$ cat config.mk
export PLATFORM = asap7
export DESIGN_NAME = display_value_scheduler_flat
export DESIGN_NICKNAME = d
export VERILOG_FILES = /design/src/rtl/display_value_scheduler_if.sv /design/src/rtl/display_value_scheduler.sv /design/src/flat_wrapper.sv
export SDC_FILE = /design/constraint.sdc
export NUM_CORES = 1
export LEC_CHECK = 0
export BUFFER_PORTS_ARGS = -buffer_cell BUFx2_ASAP7_75t_R
export CORE_MARGIN = 0.5
export CORE_UTILIZATION = 50
export CORNER = BC
export CTS_BUF_LIST = BUFx16f_ASAP7_75t_R
export DETAILED_ROUTE_END_ITERATION = 16
export HOLD_SLACK_MARGIN = 2.0
export PLACE_DENSITY_LB_ADDON = 0.25
export SYNTH_ARGS = -nofsm -noshare
export SYNTH_HDL_FRONTEND = slang
export SYNTH_SLANG_ARGS = --single-unit
export TNS_END_PERCENT = 20
$ cat constraint.sdc
# times in ps, capacitances in fF
create_clock -name clk -period 700 [get_ports clk]
set_input_delay 140 -clock clk [delete_from_list [all_inputs] [get_ports clk]]
set_output_delay 140 -clock clk [all_outputs]
set_load 0.5 [all_outputs]
$ cat src/rtl/display_value_scheduler_if.sv
// Sample-in / display-out bundle for the seven-segment value scheduler.
//
// Handshake: there is no back-pressure. sample_valid is a one-cycle strobe
// that the scheduler always accepts (there is no ready). sample is
// meaningful only while sample_valid is high. digits/blank are held levels
// that change only when a conversion commits. busy is high while a
// conversion is in flight.
interface display_value_scheduler_if #(
  parameter int WIDTH = 10
);
  logic signed [WIDTH-1:0] sample;
  logic                    sample_valid;
  logic [15:0]             digits;
  logic [3:0]              blank;
  logic                    busy;

  // Producer side: the accelerometer path drives samples and may observe the display.
  modport master (
    output sample,
    output sample_valid,
    input  digits,
    input  blank,
    input  busy
  );

  // Scheduler side.
  modport slave (
    input  sample,
    input  sample_valid,
    output digits,
    output blank,
    output busy
  );
endinterface

$ cat src/rtl/display_value_scheduler.sv
// Rate-limited signed-sample to BCD converter for a four-digit readout.
//
// Incoming samples land in a hold register (latest strobe wins). On each
// update tick, if a fresh sample is waiting, it is captured, converted by
// serial double-dabble (one shift per clock), and committed to the digit
// and blank outputs in a single cycle. Digit 3 carries the sign code
// (4'hA renders a dash), digits 2..0 carry hundreds/tens/ones.
module display_value_scheduler #(
  parameter int WIDTH      = 10,
  parameter int UPDATE_DIV = 5_000_000
) (
  input  logic                          clk,
  input  logic                          rst_n,
  display_value_scheduler_if.slave      bus,
  output logic [1:0]                    state_o
);

  localparam int             CW         = (UPDATE_DIV > 2) ? $clog2(UPDATE_DIV) : 1;
  localparam logic [CW-1:0]  TICK_LAST  = CW'(UPDATE_DIV - 1);
  localparam logic [3:0]     SHIFT_LAST = 4'(WIDTH - 1);
  localparam logic [3:0]     SIGN_NEG   = 4'hA;
  localparam logic [3:0]     SIGN_POS   = 4'h0;

  typedef enum logic [1:0] {
    S_IDLE   = 2'd0,
    S_SHIFT  = 2'd1,
    S_COMMIT = 2'd2
  } state_t;

  state_t                  state_q,  state_d;
  logic [CW-1:0]           cnt_q,    cnt_d;
  logic signed [WIDTH-1:0] hold_q,   hold_d;
  logic                    fresh_q,  fresh_d;
  logic                    sign_q,   sign_d;
  logic [WIDTH-1:0]        mag_q,    mag_d;
  logic [11:0]             bcd_q,    bcd_d;
  logic [3:0]              sh_q,     sh_d;
  logic [15:0]             digits_q, digits_d;
  logic [3:0]              blank_q,  blank_d;
  logic                    busy_q,   busy_d;

  logic                    tick;
  logic                    capture;
  logic [WIDTH:0]          hold_ext;
  logic [11:0]             bcd_adj;

  // Double-dabble correction: a nibble of 5 or more would overflow past 9
  // after the doubling shift, so add 3 beforehand.
  function automatic logic [3:0] dabble(input logic [3:0] n);
    return (n >= 4'd5) ? (n + 4'd3) : n;
  endfunction

  assign tick     = (cnt_q == TICK_LAST);
  assign capture  = (state_q == S_IDLE) && tick && fresh_q;
  // Sign-extend by one bit so negating the most negative value cannot overflow.
  assign hold_ext = {hold_q[WIDTH-1], hold_q};
  assign bcd_adj  = {dabble(bcd_q[11:8]), dabble(bcd_q[7:4]), dabble(bcd_q[3:0])};

  // Next-state and datapath: defaults hold every register, then the FSM overrides.
  always_comb begin
    state_d  = state_q;
    cnt_d    = tick ? '0 : (cnt_q + CW'(1));
    hold_d   = hold_q;
    fresh_d  = fresh_q;
    sign_d   = sign_q;
    mag_d    = mag_q;
    bcd_d    = bcd_q;
    sh_d     = sh_q;
    digits_d = digits_q;
    blank_d  = blank_q;
    busy_d   = busy_q;

    // A capture consumes the pending sample, but a strobe on the same edge
    // re-arms fresh so the newer value shows on the following tick.
    if (capture) begin
      fresh_d = 1'b0;
    end
    if (bus.sample_valid) begin
      hold_d  = bus.sample;
      fresh_d = 1'b1;
    end

    unique case (state_q)
      S_IDLE: begin
        if (capture) begin
          state_d = S_SHIFT;
          sign_d  = hold_q[WIDTH-1];
          // |x| <= 2^(WIDTH-1) < 2^WIDTH, so the top bit of the extended
          // magnitude is always zero and the low WIDTH bits are exact.
          mag_d   = WIDTH'(hold_q[WIDTH-1] ? -hold_ext : hold_ext);
          bcd_d   = '0;
          sh_d    = '0;
          busy_d  = 1'b1;
        end
      end

      S_SHIFT: begin
        // Shift the corrected BCD accumulator and the magnitude as one word,
        // MSB of the magnitude entering the ones nibble.
        {bcd_d, mag_d} = {bcd_adj, mag_q} << 1;
        sh_d           = sh_q + 4'd1;
        if (sh_q == SHIFT_LAST) begin
          state_d = S_COMMIT;
        end
      end

      S_COMMIT: begin
        digits_d = {(sign_q ? SIGN_NEG : SIGN_POS), bcd_q};
        blank_d  = {~sign_q,
                    (bcd_q[11:8] == 4'd0),
                    (bcd_q[11:8] == 4'd0) && (bcd_q[7:4] == 4'd0),
                    1'b0};
        busy_d   = 1'b0;
        state_d  = S_IDLE;
      end

      default: begin
        state_d = S_IDLE;
        busy_d  = 1'b0;
      end
    endcase
  end

  // State register: synchronous reset aborts any conversion and shows "0".
  always_ff @(posedge clk) begin
    if (!rst_n) begin
      state_q  <= S_IDLE;
      cnt_q    <= '0;
      hold_q   <= '0;
      fresh_q  <= 1'b0;
      sign_q   <= 1'b0;
      mag_q    <= '0;
      bcd_q    <= '0;
      sh_q     <= '0;
      digits_q <= 16'h0000;
      blank_q  <= 4'b1110;
      busy_q   <= 1'b0;
    end else begin
      state_q  <= state_d;
      cnt_q    <= cnt_d;
      hold_q   <= hold_d;
      fresh_q  <= fresh_d;
      sign_q   <= sign_d;
      mag_q    <= mag_d;
      bcd_q    <= bcd_d;
      sh_q     <= sh_d;
      digits_q <= digits_d;
      blank_q  <= blank_d;
      busy_q   <= busy_d;
    end
  end

  assign bus.digits = digits_q;
  assign bus.blank  = blank_q;
  assign bus.busy   = busy_q;
  assign state_o    = state_q;

endmodule

$ cat src/flat_wrapper.sv
// flat-port wrapper written by rule: the top's interface ports become plain ports
module display_value_scheduler_flat 
#(
  parameter int WIDTH      = 10,
  parameter int UPDATE_DIV = 5_000_000
)
  (clk, rst_n, state_o, bus_sample, bus_sample_valid, bus_digits, bus_blank, bus_busy);
  display_value_scheduler_if #(.WIDTH(WIDTH)) bus_i ();
  input  logic clk;
  input  logic rst_n;
  output logic [1:0] state_o;
  input wire logic [$bits(bus_i.sample)-1:0] bus_sample;
  input wire logic [$bits(bus_i.sample_valid)-1:0] bus_sample_valid;
  output wire logic [$bits(bus_i.digits)-1:0] bus_digits;
  output wire logic [$bits(bus_i.blank)-1:0] bus_blank;
  output wire logic [$bits(bus_i.busy)-1:0] bus_busy;
  assign bus_i.sample = bus_sample;
  assign bus_i.sample_valid = bus_sample_valid;
  assign bus_digits = bus_i.digits;
  assign bus_blank = bus_i.blank;
  assign bus_busy = bus_i.busy;
  display_value_scheduler #(.WIDTH(WIDTH), .UPDATE_DIV(UPDATE_DIV)) u_core (.clk(clk), .rst_n(rst_n), .bus(bus_i), .state_o(state_o));
endmodule
==> results of run 1 <==
flip-flops by register name, indices dropped and copies added (netlist names):
signal	count
u_core.mag_q	10
u_core.hold_q	10
u_core.bcd_q	12
u_core.bus.digits	13
u_core.state_o	2
u_core.bus.busy	1
u_core.sign_q	1
u_core.sh_q	4
u_core.cnt_q	23
u_core.bus.blank	3
u_core.fresh_q	1
cell usage in the layout, fill, tap and decap left out, types with 7 or more instances in the layout:
master    Yosys  layout
AND2x2       17      17
AND3x1       30      30
AO21x1       26      26
BUFx16f       0      10
BUFx2        24      32
DFFHQNx1     80      80
INVx1        48      48
NAND2x1      40      40
NOR2x1       11      11
OA211x2      35      35
OA21x2       14      14
OAI21x1       8       8
OAI22x1       8       8
OR2x2         7       7
OR3x1        17      17
OR4x1         8       8
XNOR2x2       9       9
XOR2x2        7       7
final cells by class:
cell class / count / area [µm²]
Multi-Input combinational cell: 262 / 27.2
Fill cell: 562 / 46.1
Tap cell: 76 / 2.22
Clock buffer: 10 / 3.21
Timing Repair Buffer: 32 / 2.33
Clock inverter: 5 / 0.350
Tie cell: 3 / 0.131
Sequential cell: 80 / 23.3
Inverter: 48 / 2.10
critical path: stages, from the launching register on:
cell and delay, ps:
DFFHQNx1 75, INVx1 35, BUFx2 23
cell families after synthesis:
family                 count (synthesis)
other                                  1
XOR/XNOR                              17
AND/OR/NAND/NOR                      148
flip-flops                            80
AO/OA/AOI/OAI                         97
buffers and inverters                 75
power by group through the flow:
stage               clock network (mW)  logic [mW]  registers [mW]
floorplan                            0      0.0170           0.182
global placement                     0      0.0175           0.183
detailed placement                   0      0.0177           0.184
CTS                              0.209      0.0177           0.179
global route                     0.214      0.0185           0.179
finish                           0.207      0.0176           0.179
final timing paths:
| kind | endpoint | slack, ps |
|---|---|---|
| setup / recovery | state_o[1] | 387 |
| hold / removal | u_core.mag_q[0]$_SDFFE_PN0P_ | 37 |
| setup reg to reg | u_core.sh_q[2]$_SDFFE_PN0P_ | 407 |
| hold reg to reg | u_core.mag_q[0]$_SDFFE_PN0P_ | 37 |
per-layer routing:
layer / up-vias / wire, µm
M5: 0 / 19
M6: 0 / 0
M1: 1450 / -
M4: 24 / 54
M7: - / 0
M2: 1920 / 378
M3: 153 / 413
==> run summary, run 1 <==
post-synthesis sequential area ratio: 42.6%
Flop pwr share: 44.4%
CTS tree: done
pre-CTS setup slack: 374 ps
crit start category: register
depth of the CTS H-tree: 3
Slew Viols, Final: 0
Worst-Margin Slew: 126 ps
GP Congestion: 0.511
Synth Instances: 418
Die ar.: 131 µm²
Final Hold Violating Endpoints: 0
Root Driver: BUFx16f
area leader, netlist: DFFHQNx1
final setup fails: 0
Worst R2R Start: u_core.state_o[1]$_SDFFE_PN0P_
Switch Pwr: 0.0856 mW
Tmin final: 313 ps
post-CTS sizing: 0
Core Util, Final: 56.9%
dpl hpwl: 590 µm
Worst Slack Setup Final: 387 ps
CTS clk-pin slew, worst paths: 9 ps
Post-CTS Setup Inserts: 0
largest net degree at the start of global routing: 51
Worst VDD drop: 3330 µV
post-route ant nets: 0
global-route usage over all layers: 8.33%
Critical Path Source: u_core.state_o[1]$_SDFFE_PN0P_
Initial DRC Count: 75
DP Area: 57.3 µm²
area grow syn2layout: 11.1%
Pre-Repair DR Iteration Count: 3
nets: 449
Top FF cell, synth: DFFHQNx1
Tot Pwr: 0.404 mW
clock latency on the worst-skew pair: 37 ps
top cells by count, synth: 80 x DFFHQNx1, 48 x INVx1, 40 x NAND2x1
Critical Path RT: 560 ps
Logic pwr share: 4.3%
TritonCTS Buffers: 9
critical-path maximum fanout: 15
status: finished, final reports clean
Initial Utilization: 51.2%
TNS Setup: 0 ps
Die X: 11.5 µm
vias in the first global route: 3304
simple-gate share of the synthesized area: 24.8%
worst reg2reg path depth: 6
Slew HR: 60.6%
area of the core: 107 µm²
most crowded layer after global routing: M2
Die Span Y: 11.5 µm
min-delay worst type: register to register
I/O pin cnt: 36
asr flop ratio synth: 0%
Inst Count DP: 501
CP Capture Type: output port
xor/xnor share of the synthesized area: 5.01%
cts hold-fix bufs: 0
Synth top area share: 42.6%
Hold Path Cell Cnt: 1
hold_sp: u_core.mag_q[0]$_SDFFE_PN0P_
row count: 38
Bufs on Longest Clock Path: 2
Yosys reg bits: 80
Num Clock Sinks: 80
P per Cell Area: 6640 mW/mm²
DR WL/cell: 1.68 µm
Synth Area per Inst: 0.131 µm²
CP arrival: 173 ps
Finished Layout Cells: 516
gr ovfl total: 0
drt drc: 0
GRT M2 Usage: 20.0%
drt total wl: 866 µm
routed vias/inst: 6.87
Synth Cell Area: 54.7 µm²
net switching share of the total power: 21.2%
final instance area: 60.8 µm²
fin crit share: 44.7%
most numerous cell in the Yosys netlist: DFFHQNx1
ANT cells: 0
M3 global-route usage: 16.0%
unique cell type count in the Yosys netlist: 34
clock share of power: 51.3%
IO Port Bufs: 32
Pleak: 40.5 nW
f_max: 3.20 GHz
RSZ-0062 raised after global routing: false
largest family of logic cells by synthesized area: simple AND/OR/NAND/NOR gates
cell-internal power: 0.318 mW
complex-gate fraction of the synthesized area: 19.8%
Clock Skew: 3.46 ps
Via Count: 3547
top post-synthesis cells by area: DFFHQNx1 43%, OA211x2 7.5%, NAND2x1 6.4%, AND3x1 4.8%, AO21x1 4.2%
M4 GRT Util: 2.17%
share of post-route cells with drive strength above 1: 33.6%
Max Cap Viol: 0
Fin Hold WS: 36.7 ps
synthesized-area fraction occupied by adder cells: 0%
YS warnings: 1
first-pass GRT wire length: 1460 µm
crit path kind: register to output port
(Power assumes the default switching activity.)
==> run 2, diff against run 1 <==
Clock period 700 ps to 280 ps, I/O delays scaled along.
==> run 2 against run 1 <==
Net effect:
- clock skew decreased by 0.36 ps
- wire length decreased by 0.69%
- critical endpoint is now u_core.mag_q[8]$_SDFFE_PN0P_
- non-clock buffer count increased by 5
- largest power group unchanged
- total power increased to 2.6 times the previous value
- count of clock-buffer cells in the layout increased by 1
- first-iteration DRC count increased by 28%
- utilization increased by 0.67 points
- global-route usage increased by 0.20 points
- register-to-register slack got worse by 380 ps
- final cell count increased by 1.2%
- critical path depth increased by 6
==> run summary, run 2 (synthesis gave the netlist of run 1 again) <==
status: finished, final reports clean (unchanged)
R2R Setup Slk: 29 ps (was 407 ps)
Via Count: 3505 (was 3547)
Worst Slack Setup Final: 29.4 ps (was 387 ps)
f_max: 3.99 GHz
row count: 38 (unchanged)
RSZ-0062 raised after global routing: false (unchanged)
# fillers: 544 (was 562)
CTS tree: done (unchanged)
M4 GRT Util: 2.14% (was 2.17%)
Fin Hold WS: 35.7 ps (was 36.7 ps)
Switch Pwr: 0.218 mW (was 0.0856 mW)
DR WL/cell: 1.65 µm (was 1.68 µm)
WL M4: 51 µm (was 54 µm)
ANT cells: 0 (unchanged)
global-route usage over all layers: 8.53% (was 8.33%)
Root Driver: BUFx16f (unchanged)
Slowest-stage cell, CP: DFFHQNx1 (unchanged)
Slew Viols, Final: 0 (unchanged)
first-pass GRT wire length: 1490 µm (was 1460 µm)
Worst VDD drop: 8710 µV (was 3330 µV)
CP arrival: 278 ps (was 173 ps)
Post-CTS Setup Inserts: 0 (unchanged)
net switching share of the total power: 20.9% (was 21.2%)
post-CTS sizing: 0 (unchanged)
M3 global-route usage: 15.8% (was 16.0%)
Bufs on Longest Clock Path: 2 (unchanged)
fin crit share: 89.5%
GP Congestion: 0.512 (was 0.511)
Tmin final: 251 ps
clock latency on the worst-skew pair: 37 ps (about the same)
I/O pin cnt: 36 (unchanged)
Hold Path Cell Cnt: 1 (unchanged)
worst hold endpoint: u_core.bcd_q[0]$_SDFFE_PN0P_ (was u_core.mag_q[0]$_SDFFE_PN0P_)
Clock Skew: 3.10 ps (was 3.46 ps)
TritonCTS Buffers: 9 (unchanged)
Die ar.: 131 µm² (unchanged)
Top reg by flops: u_core.cnt_q (unchanged)
R2R Path End: u_core.mag_q[8]$_SDFFE_PN0P_ (was u_core.sh_q[2]$_SDFFE_PN0P_)
Die X: 11.5 µm (unchanged)
Initial DRC Count: 96 (was 75)
dpl hpwl: 598 µm (was 590 µm)
Max Cap Viol: 0 (unchanged)
IO Port Bufs: 32 (unchanged)
Critical Path, Cell by Cell: OR5x1 -> BUFx3 -> OR4x1 -> OR5x1 -> BUFx3 -> NOR2x1 -> OA22x2 -> OA21x2 (was INVx1 -> BUFx2)
most crowded layer after global routing: M2 (unchanged)
CP Capture Type: register (was output port)
post-route ant nets: 0 (unchanged)
Die Span Y: 11.5 µm (unchanged)
cell-internal power: 0.826 mW (was 0.318 mW)
Core Util, Final: 57.6% (was 56.9%)
Num Clock Sinks: 80 (unchanged)
pre-CTS setup slack: 28.6 ps (was 374 ps)
GRT M2 Usage: 20.8% (was 20.0%)
gr ovfl total: 0 (unchanged)
TNS Setup: 0 ps (unchanged)
Initial Utilization: 51.2% (unchanged)
final setup fails: 0 (unchanged)
hold_sp: u_core.mag_q[9]$_SDFFE_PN0P_ (was u_core.mag_q[0]$_SDFFE_PN0P_)
Pre-Repair DR Iteration Count: 4 (was 3)
final instance area: 61.5 µm² (was 60.8 µm²)
Worst-Margin Slew: 121 ps (was 126 ps)
drt drc: 0 (unchanged)
depth of the CTS H-tree: 3 (unchanged)
commonest non-fill, non-tap cells in the layout: 80 x DFFHQNx1, 48 x INVx1, 40 x NAND2x1 (unchanged)
min-delay worst type: register to register (unchanged)
Worst R2R Start: u_core.cnt_q[0]$_SDFF_PP0_ (was u_core.state_o[1]$_SDFFE_PN0P_)
Final Hold Violating Endpoints: 0 (unchanged)
max reg flops: 23 (unchanged)
Critical Path RT: 307 ps (was 560 ps)
nets: 454 (was 449)
CP peak stage delay: 47 ps (was 75 ps)
drt total wl: 860 µm (was 866 µm)
DR WL M3: 404 µm (was 413 µm)
crit start category: register (unchanged)
vias in the first global route: 3303 (was 3304)
CTS clk-pin slew, worst paths: 9 ps (about the same)
P per Cell Area: 17000 mW/mm² (was 6640 mW/mm²)
wire length on M2: 382 µm (was 378 µm)
Pleak: 41.4 nW (was 40.5 nW)
worst reg2reg path depth: 8 (was 6)
Flop pwr share: 42.9% (was 44.4%)
clock share of power: 52.8% (was 51.3%)
Slew HR: 62.3% (was 60.6%)
cts hold-fix bufs: 0 (unchanged)
commonest non-fill, non-tap cell in the layout: DFFHQNx1 (unchanged)
crit path kind: register to register (was register to output port)
Logic pwr share: 4.3% (about the same)
share of post-route cells with drive strength above 1: 34.5% (was 33.6%)
routed vias/inst: 6.71 (was 6.87)
area of the core: 107 µm² (unchanged)
DP Area: 57.7 µm² (was 57.3 µm²)
area grow syn2layout: 12.4% (was 11.1%)
largest net degree at the start of global routing: 34 (was 51)
critical-path maximum fanout: 12 (was 15)
[run 2: changes by cell type in the layout (fill, tap and decap cells not counted), sizes merged]
cell  delta
BUF      +6
[run 2: cell type report]
type / count / area [µm²] / area share (%)
multi-input combinational: 262 / 27.2 / 44.1
timing repair buffer: 37 / 2.77 / 4.50
tap: 76 / 2.22 / 3.60
sequential: 80 / 23.3 / 37.9
clock inverter: 5 / 0.306 / 0.498
clock buffer: 11 / 3.53 / 5.73
tie: 3 / 0.131 / 0.213
inverter: 48 / 2.10 / 3.41
[run 2: critical path, delay by kind of cell (launching register included)]
family	cells	cell delay, ps
and+or+nand+nor	4	114
AOI/OAI and AO/OA	2	33
DFF	1	47
buffers and inverters	2	44
[run 2: power groups by stage]
stage	combinational, mW	sequential, mW	clock [mW]
5_1_grt	0.0465	0.447	0.568
3_3_place_gp	0.0444	0.459	0
3_5_place_dp	0.0447	0.459	0
4_1_cts	0.0447	0.448	0.556
2_1_floorplan	0.0426	0.456	0
6_report	0.0445	0.448	0.552
[run 2: worst max-delay path by stage]
stage	from	depth (start not counted)	endpoint
finish	u_core.cnt_q[0]$_SDFF_PP0_	8	u_core.mag_q[8]$_SDFFE_PN0P_
detailed placement	u_core.cnt_q[0]$_SDFF_PP0_	8	u_core.mag_q[8]$_SDFFE_PN0P_
floorplan	u_core.cnt_q[0]$_SDFF_PP0_	7	u_core.cnt_q[22]$_SDFF_PP0_
global route	u_core.cnt_q[0]$_SDFF_PP0_	8	u_core.mag_q[8]$_SDFFE_PN0P_
global placement	u_core.cnt_q[0]$_SDFF_PP0_	8	u_core.mag_q[8]$_SDFFE_PN0P_
CTS	u_core.cnt_q[0]$_SDFF_PP0_	8	u_core.mag_q[8]$_SDFFE_PN0P_
[run 2: through the flow]
step	instances	total power, mW
after floorplan	420	0.499
after global placement	506	0.503
after detailed placement	506	0.504
after CTS	522	1.05
after global routing	522	1.06
final	522	1.04
[run 2: per-layer routing]
layer	up-vias	share of wire [%]
M7	-	0
M6	0	0
M5	0	2.6
M4	27	5.9
M3	139	47
M2	1878	44
M1	1461	-
==> run 3, diff against run 2 <==
Settings changed: ABC_AREA set to 1.
==> run 3 against run 2 <==
Net effect:
- register-to-register slack improved by 40 ps
- total power is 2.0% lower
- clock skew increased by 1.7 ps
- cell area rose by 15%
- highest routed layer unchanged
- critical path type unchanged
==> run summary, run 3 <==
critical-path maximum fanout: 14 (was 12)
final setup fails: 0 (unchanged)
commonest non-fill, non-tap cell in the layout: INVx1 (was DFFHQNx1)
post-CTS sizing: 0 (unchanged)
area of the core: 124 µm² (was 107 µm²)
CP Capture Type: register (unchanged)
TritonCTS Buffers: 9 (unchanged)
first-pass GRT wire length: 1770 µm (was 1490 µm)
drt drc: 0 (unchanged)
wire length on M2: 455 µm (was 382 µm)
most numerous cell in the Yosys netlist: INVx1 (was DFFHQNx1)
Yosys reg bits: 80 (unchanged)
unique cell type count in the Yosys netlist: 36 (was 34)
Via Count: 4161 (was 3505)
RSZ-0062 raised after global routing: false (unchanged)
Switch Pwr: 0.228 mW (was 0.218 mW)
TNS Setup: 0 ps (unchanged)
routed vias/inst: 6.64 (was 6.71)
Top FF cell, synth: DFFHQNx1 (unchanged)
Worst-Margin Slew: 87.6 ps (was 121 ps)
row count: 41 (was 38)
# fillers: 663 (was 544)
Tmin final: 211 ps (was 251 ps)
Flop pwr share: 43.8% (was 42.9%)
post-route ant nets: 0 (unchanged)
vias in the first global route: 3978 (was 3303)
crit start category: register (unchanged)
fin crit share: 75.2% (was 89.5%)
Critical Path RT: 303 ps (was 307 ps)
nets: 553 (was 454)
Synth Instances: 509 (was 418)
depth of the CTS H-tree: 3 (unchanged)
P per Cell Area: 14500 mW/mm² (was 17000 mW/mm²)
status: finished, final reports clean (unchanged)
Die ar.: 151 µm² (was 131 µm²)
drt total wl: 1050 µm (was 860 µm)
asr flop ratio synth: 0% (unchanged)
Root Driver: BUFx16f (unchanged)
Top reg by flops: u_core.cnt_q (unchanged)
global-route usage over all layers: 9.19% (was 8.53%)
GP Congestion: 0.510 (was 0.512)
DR WL/cell: 1.68 µm (was 1.65 µm)
post-synthesis sequential area ratio: 36.7% (was 42.6%)
Logic pwr share: 6.0% (was 4.3%)
clock share of power: 50.2% (was 52.8%)
Pleak: 46.9 nW (was 41.4 nW)
CTS tree: done (unchanged)
Inst Count DP: 611 (was 506)
IO Port Bufs: 32 (unchanged)
ANT cells: 0 (unchanged)
commonest non-fill, non-tap cells in the layout: 84 x INVx1, 80 x DFFHQNx1, 48 x OA21x2 (was 80 x DFFHQNx1, 48 x INVx1, 40 x NAND2x1)
Num Clock Sinks: 80 (unchanged)
Pre-Repair DR Iteration Count: 3 (was 4)
Final Hold Violating Endpoints: 0 (unchanged)
Max Cap Viol: 0 (unchanged)
crit path kind: register to register (unchanged)
area leader, netlist: DFFHQNx1 (unchanged)
Post-CTS Setup Inserts: 0 (unchanged)
YS warnings: 1 (unchanged)
gr ovfl total: 0 (unchanged)
Finished Layout Cells: 627 (was 522)
area grow syn2layout: 11.2% (was 12.4%)
Clock Skew: 4.81 ps (was 3.10 ps)
Slew Viols, Final: 0 (unchanged)
DR WL M3: 511 µm (was 404 µm)
final instance area: 70.6 µm² (was 61.5 µm²)
Die X: 12.3 µm (was 11.5 µm)
share of post-route cells with drive strength above 1: 29.5% (was 34.5%)
cts hold-fix bufs: 0 (unchanged)
Initial DRC Count: 63 (was 96)
cell-internal power: 0.795 mW (was 0.826 mW)
DP Area: 67.1 µm² (was 57.7 µm²)
dpl hpwl: 781 µm (was 598 µm)
top cells by count, synth: 82 x INVx1, 80 x DFFHQNx1, 48 x OA21x2 (was 80 x DFFHQNx1, 48 x INVx1, 40 x NAND2x1)
Synth Cell Area: 63.5 µm² (was 54.7 µm²)
CTS clk-pin slew, worst paths: 10 ps (was 9 ps)
net switching share of the total power: 22.3% (was 20.9%)
max reg flops: 23 (unchanged)
Initial Utilization: 51.3% (was 51.2%)
I/O pin cnt: 36 (unchanged)
Fin Hold WS: 33.6 ps (was 35.7 ps)
clock latency on the worst-skew pair: 39 ps (was 37 ps)
pre-CTS setup slack: 71.4 ps (was 28.6 ps)
min-delay worst type: input port to register (was register to register)
top post-synthesis cells by area: DFFHQNx1 37%, OA21x2 7.7%, NAND2x1 6.3%, INVx1 5.6%, NOR2x1 5.2% (was DFFHQNx1 43%, OA211x2 7.5%, NAND2x1 6.4%, AND3x1 4.8%, AO21x1 4.2%)
Synth top area share: 36.7% (was 42.6%)
Slew HR: 72.6% (was 62.3%)
CP arrival: 234 ps (was 278 ps)
Worst VDD drop: 13400 µV (was 8710 µV)
Bufs on Longest Clock Path: 2 (unchanged)
largest net degree at the start of global routing: 20 (was 34)
Synth Area per Inst: 0.125 µm² (was 0.131 µm²)
f_max: 4.75 GHz (was 3.99 GHz)
WL M4: 60 µm (was 51 µm)
Die Span Y: 12.3 µm (was 11.5 µm)
Worst Slack Setup Final: 69.5 ps (was 29.4 ps)
[run 3: per-layer routing]
| layer | vias up | share of wire, % | global-route usage (%) |
|---|---|---|---|
| M7 | - | 0 | 0 |
| M6 | 0 | 0 | 0 |
| M5 | 0 | 2.5 | 2.19 |
| M4 | 39 | 5.7 | 3.36 |
| M3 | 156 | 48 | 18.1 |
| M2 | 2262 | 43 | 21.4 |
| M1 | 1704 | - | - |
[run 3: path summary, 6_finish.rpt]
kind                                                       to  slack [ps]                          from  cells past startpoint
worst min-delay path            u_core.hold_q[3]$_SDFFE_PN0P_          34                 bus_sample[3]                      2
worst max-delay path             u_core.mag_q[7]$_SDFFE_PN0P_          69    u_core.cnt_q[7]$_SDFF_PP0_                      8
worst max register to register   u_core.mag_q[7]$_SDFFE_PN0P_          69    u_core.cnt_q[7]$_SDFF_PP0_                      8
worst min register to register   u_core.bcd_q[0]$_SDFFE_PN0P_          35  u_core.mag_q[9]$_SDFFE_PN0P_                      1
[run 3: cell type report]
cell class	count	area [µm²]	share of cell area, %
multi-input combinational	320	34.3	48.6
clock inverter	6	0.321	0.454
clock buffer	10	3.21	4.54
tap	82	2.39	3.39
tie	3	0.131	0.186
inverter	85	3.81	5.39
timing repair buffer	41	3.12	4.42
sequential	80	23.3	33.0
[run 3: per-stage QoR]
step | util, % | power (mW)
floorplan | - | 0.514
global route | 57.1 | 1.04
finish | 57.1 | 1.02
global placement | 54.2 | 0.519
CTS | 57.1 | 1.03
detailed placement | 54.2 | 0.520
[run 3: critical path, cell delays in order (launching register included)]
cell and delay (ps):
DFFHQNx1 50, AND2x2 23, NAND2x1 12, NOR3x2 12, NAND2x2 12, OAI21x1 24, BUFx3 34, OAI21x1 14
AOI21x1 10
[run 3: power by group through the flow]
stage	Sequential [mW]	Combinational, mW	Clock [mW]
floorplan	0.456	0.0583	0
detailed placement	0.459	0.0613	0
global route	0.448	0.0645	0.530
CTS	0.448	0.0615	0.519
finish	0.448	0.0613	0.514
global placement	0.459	0.0608	0
[run 3: cells by family after synthesis]
family / Yosys count / share of synthesized area, %
AOI/OAI and AO/OA: 140 / 24.0
xor gates and xnor gates: 8 / 2.02
buffers and inverters: 108 / 9.14
DFF: 80 / 36.7
other: 1 / 0.0689
and+or+nand+nor: 172 / 28.1
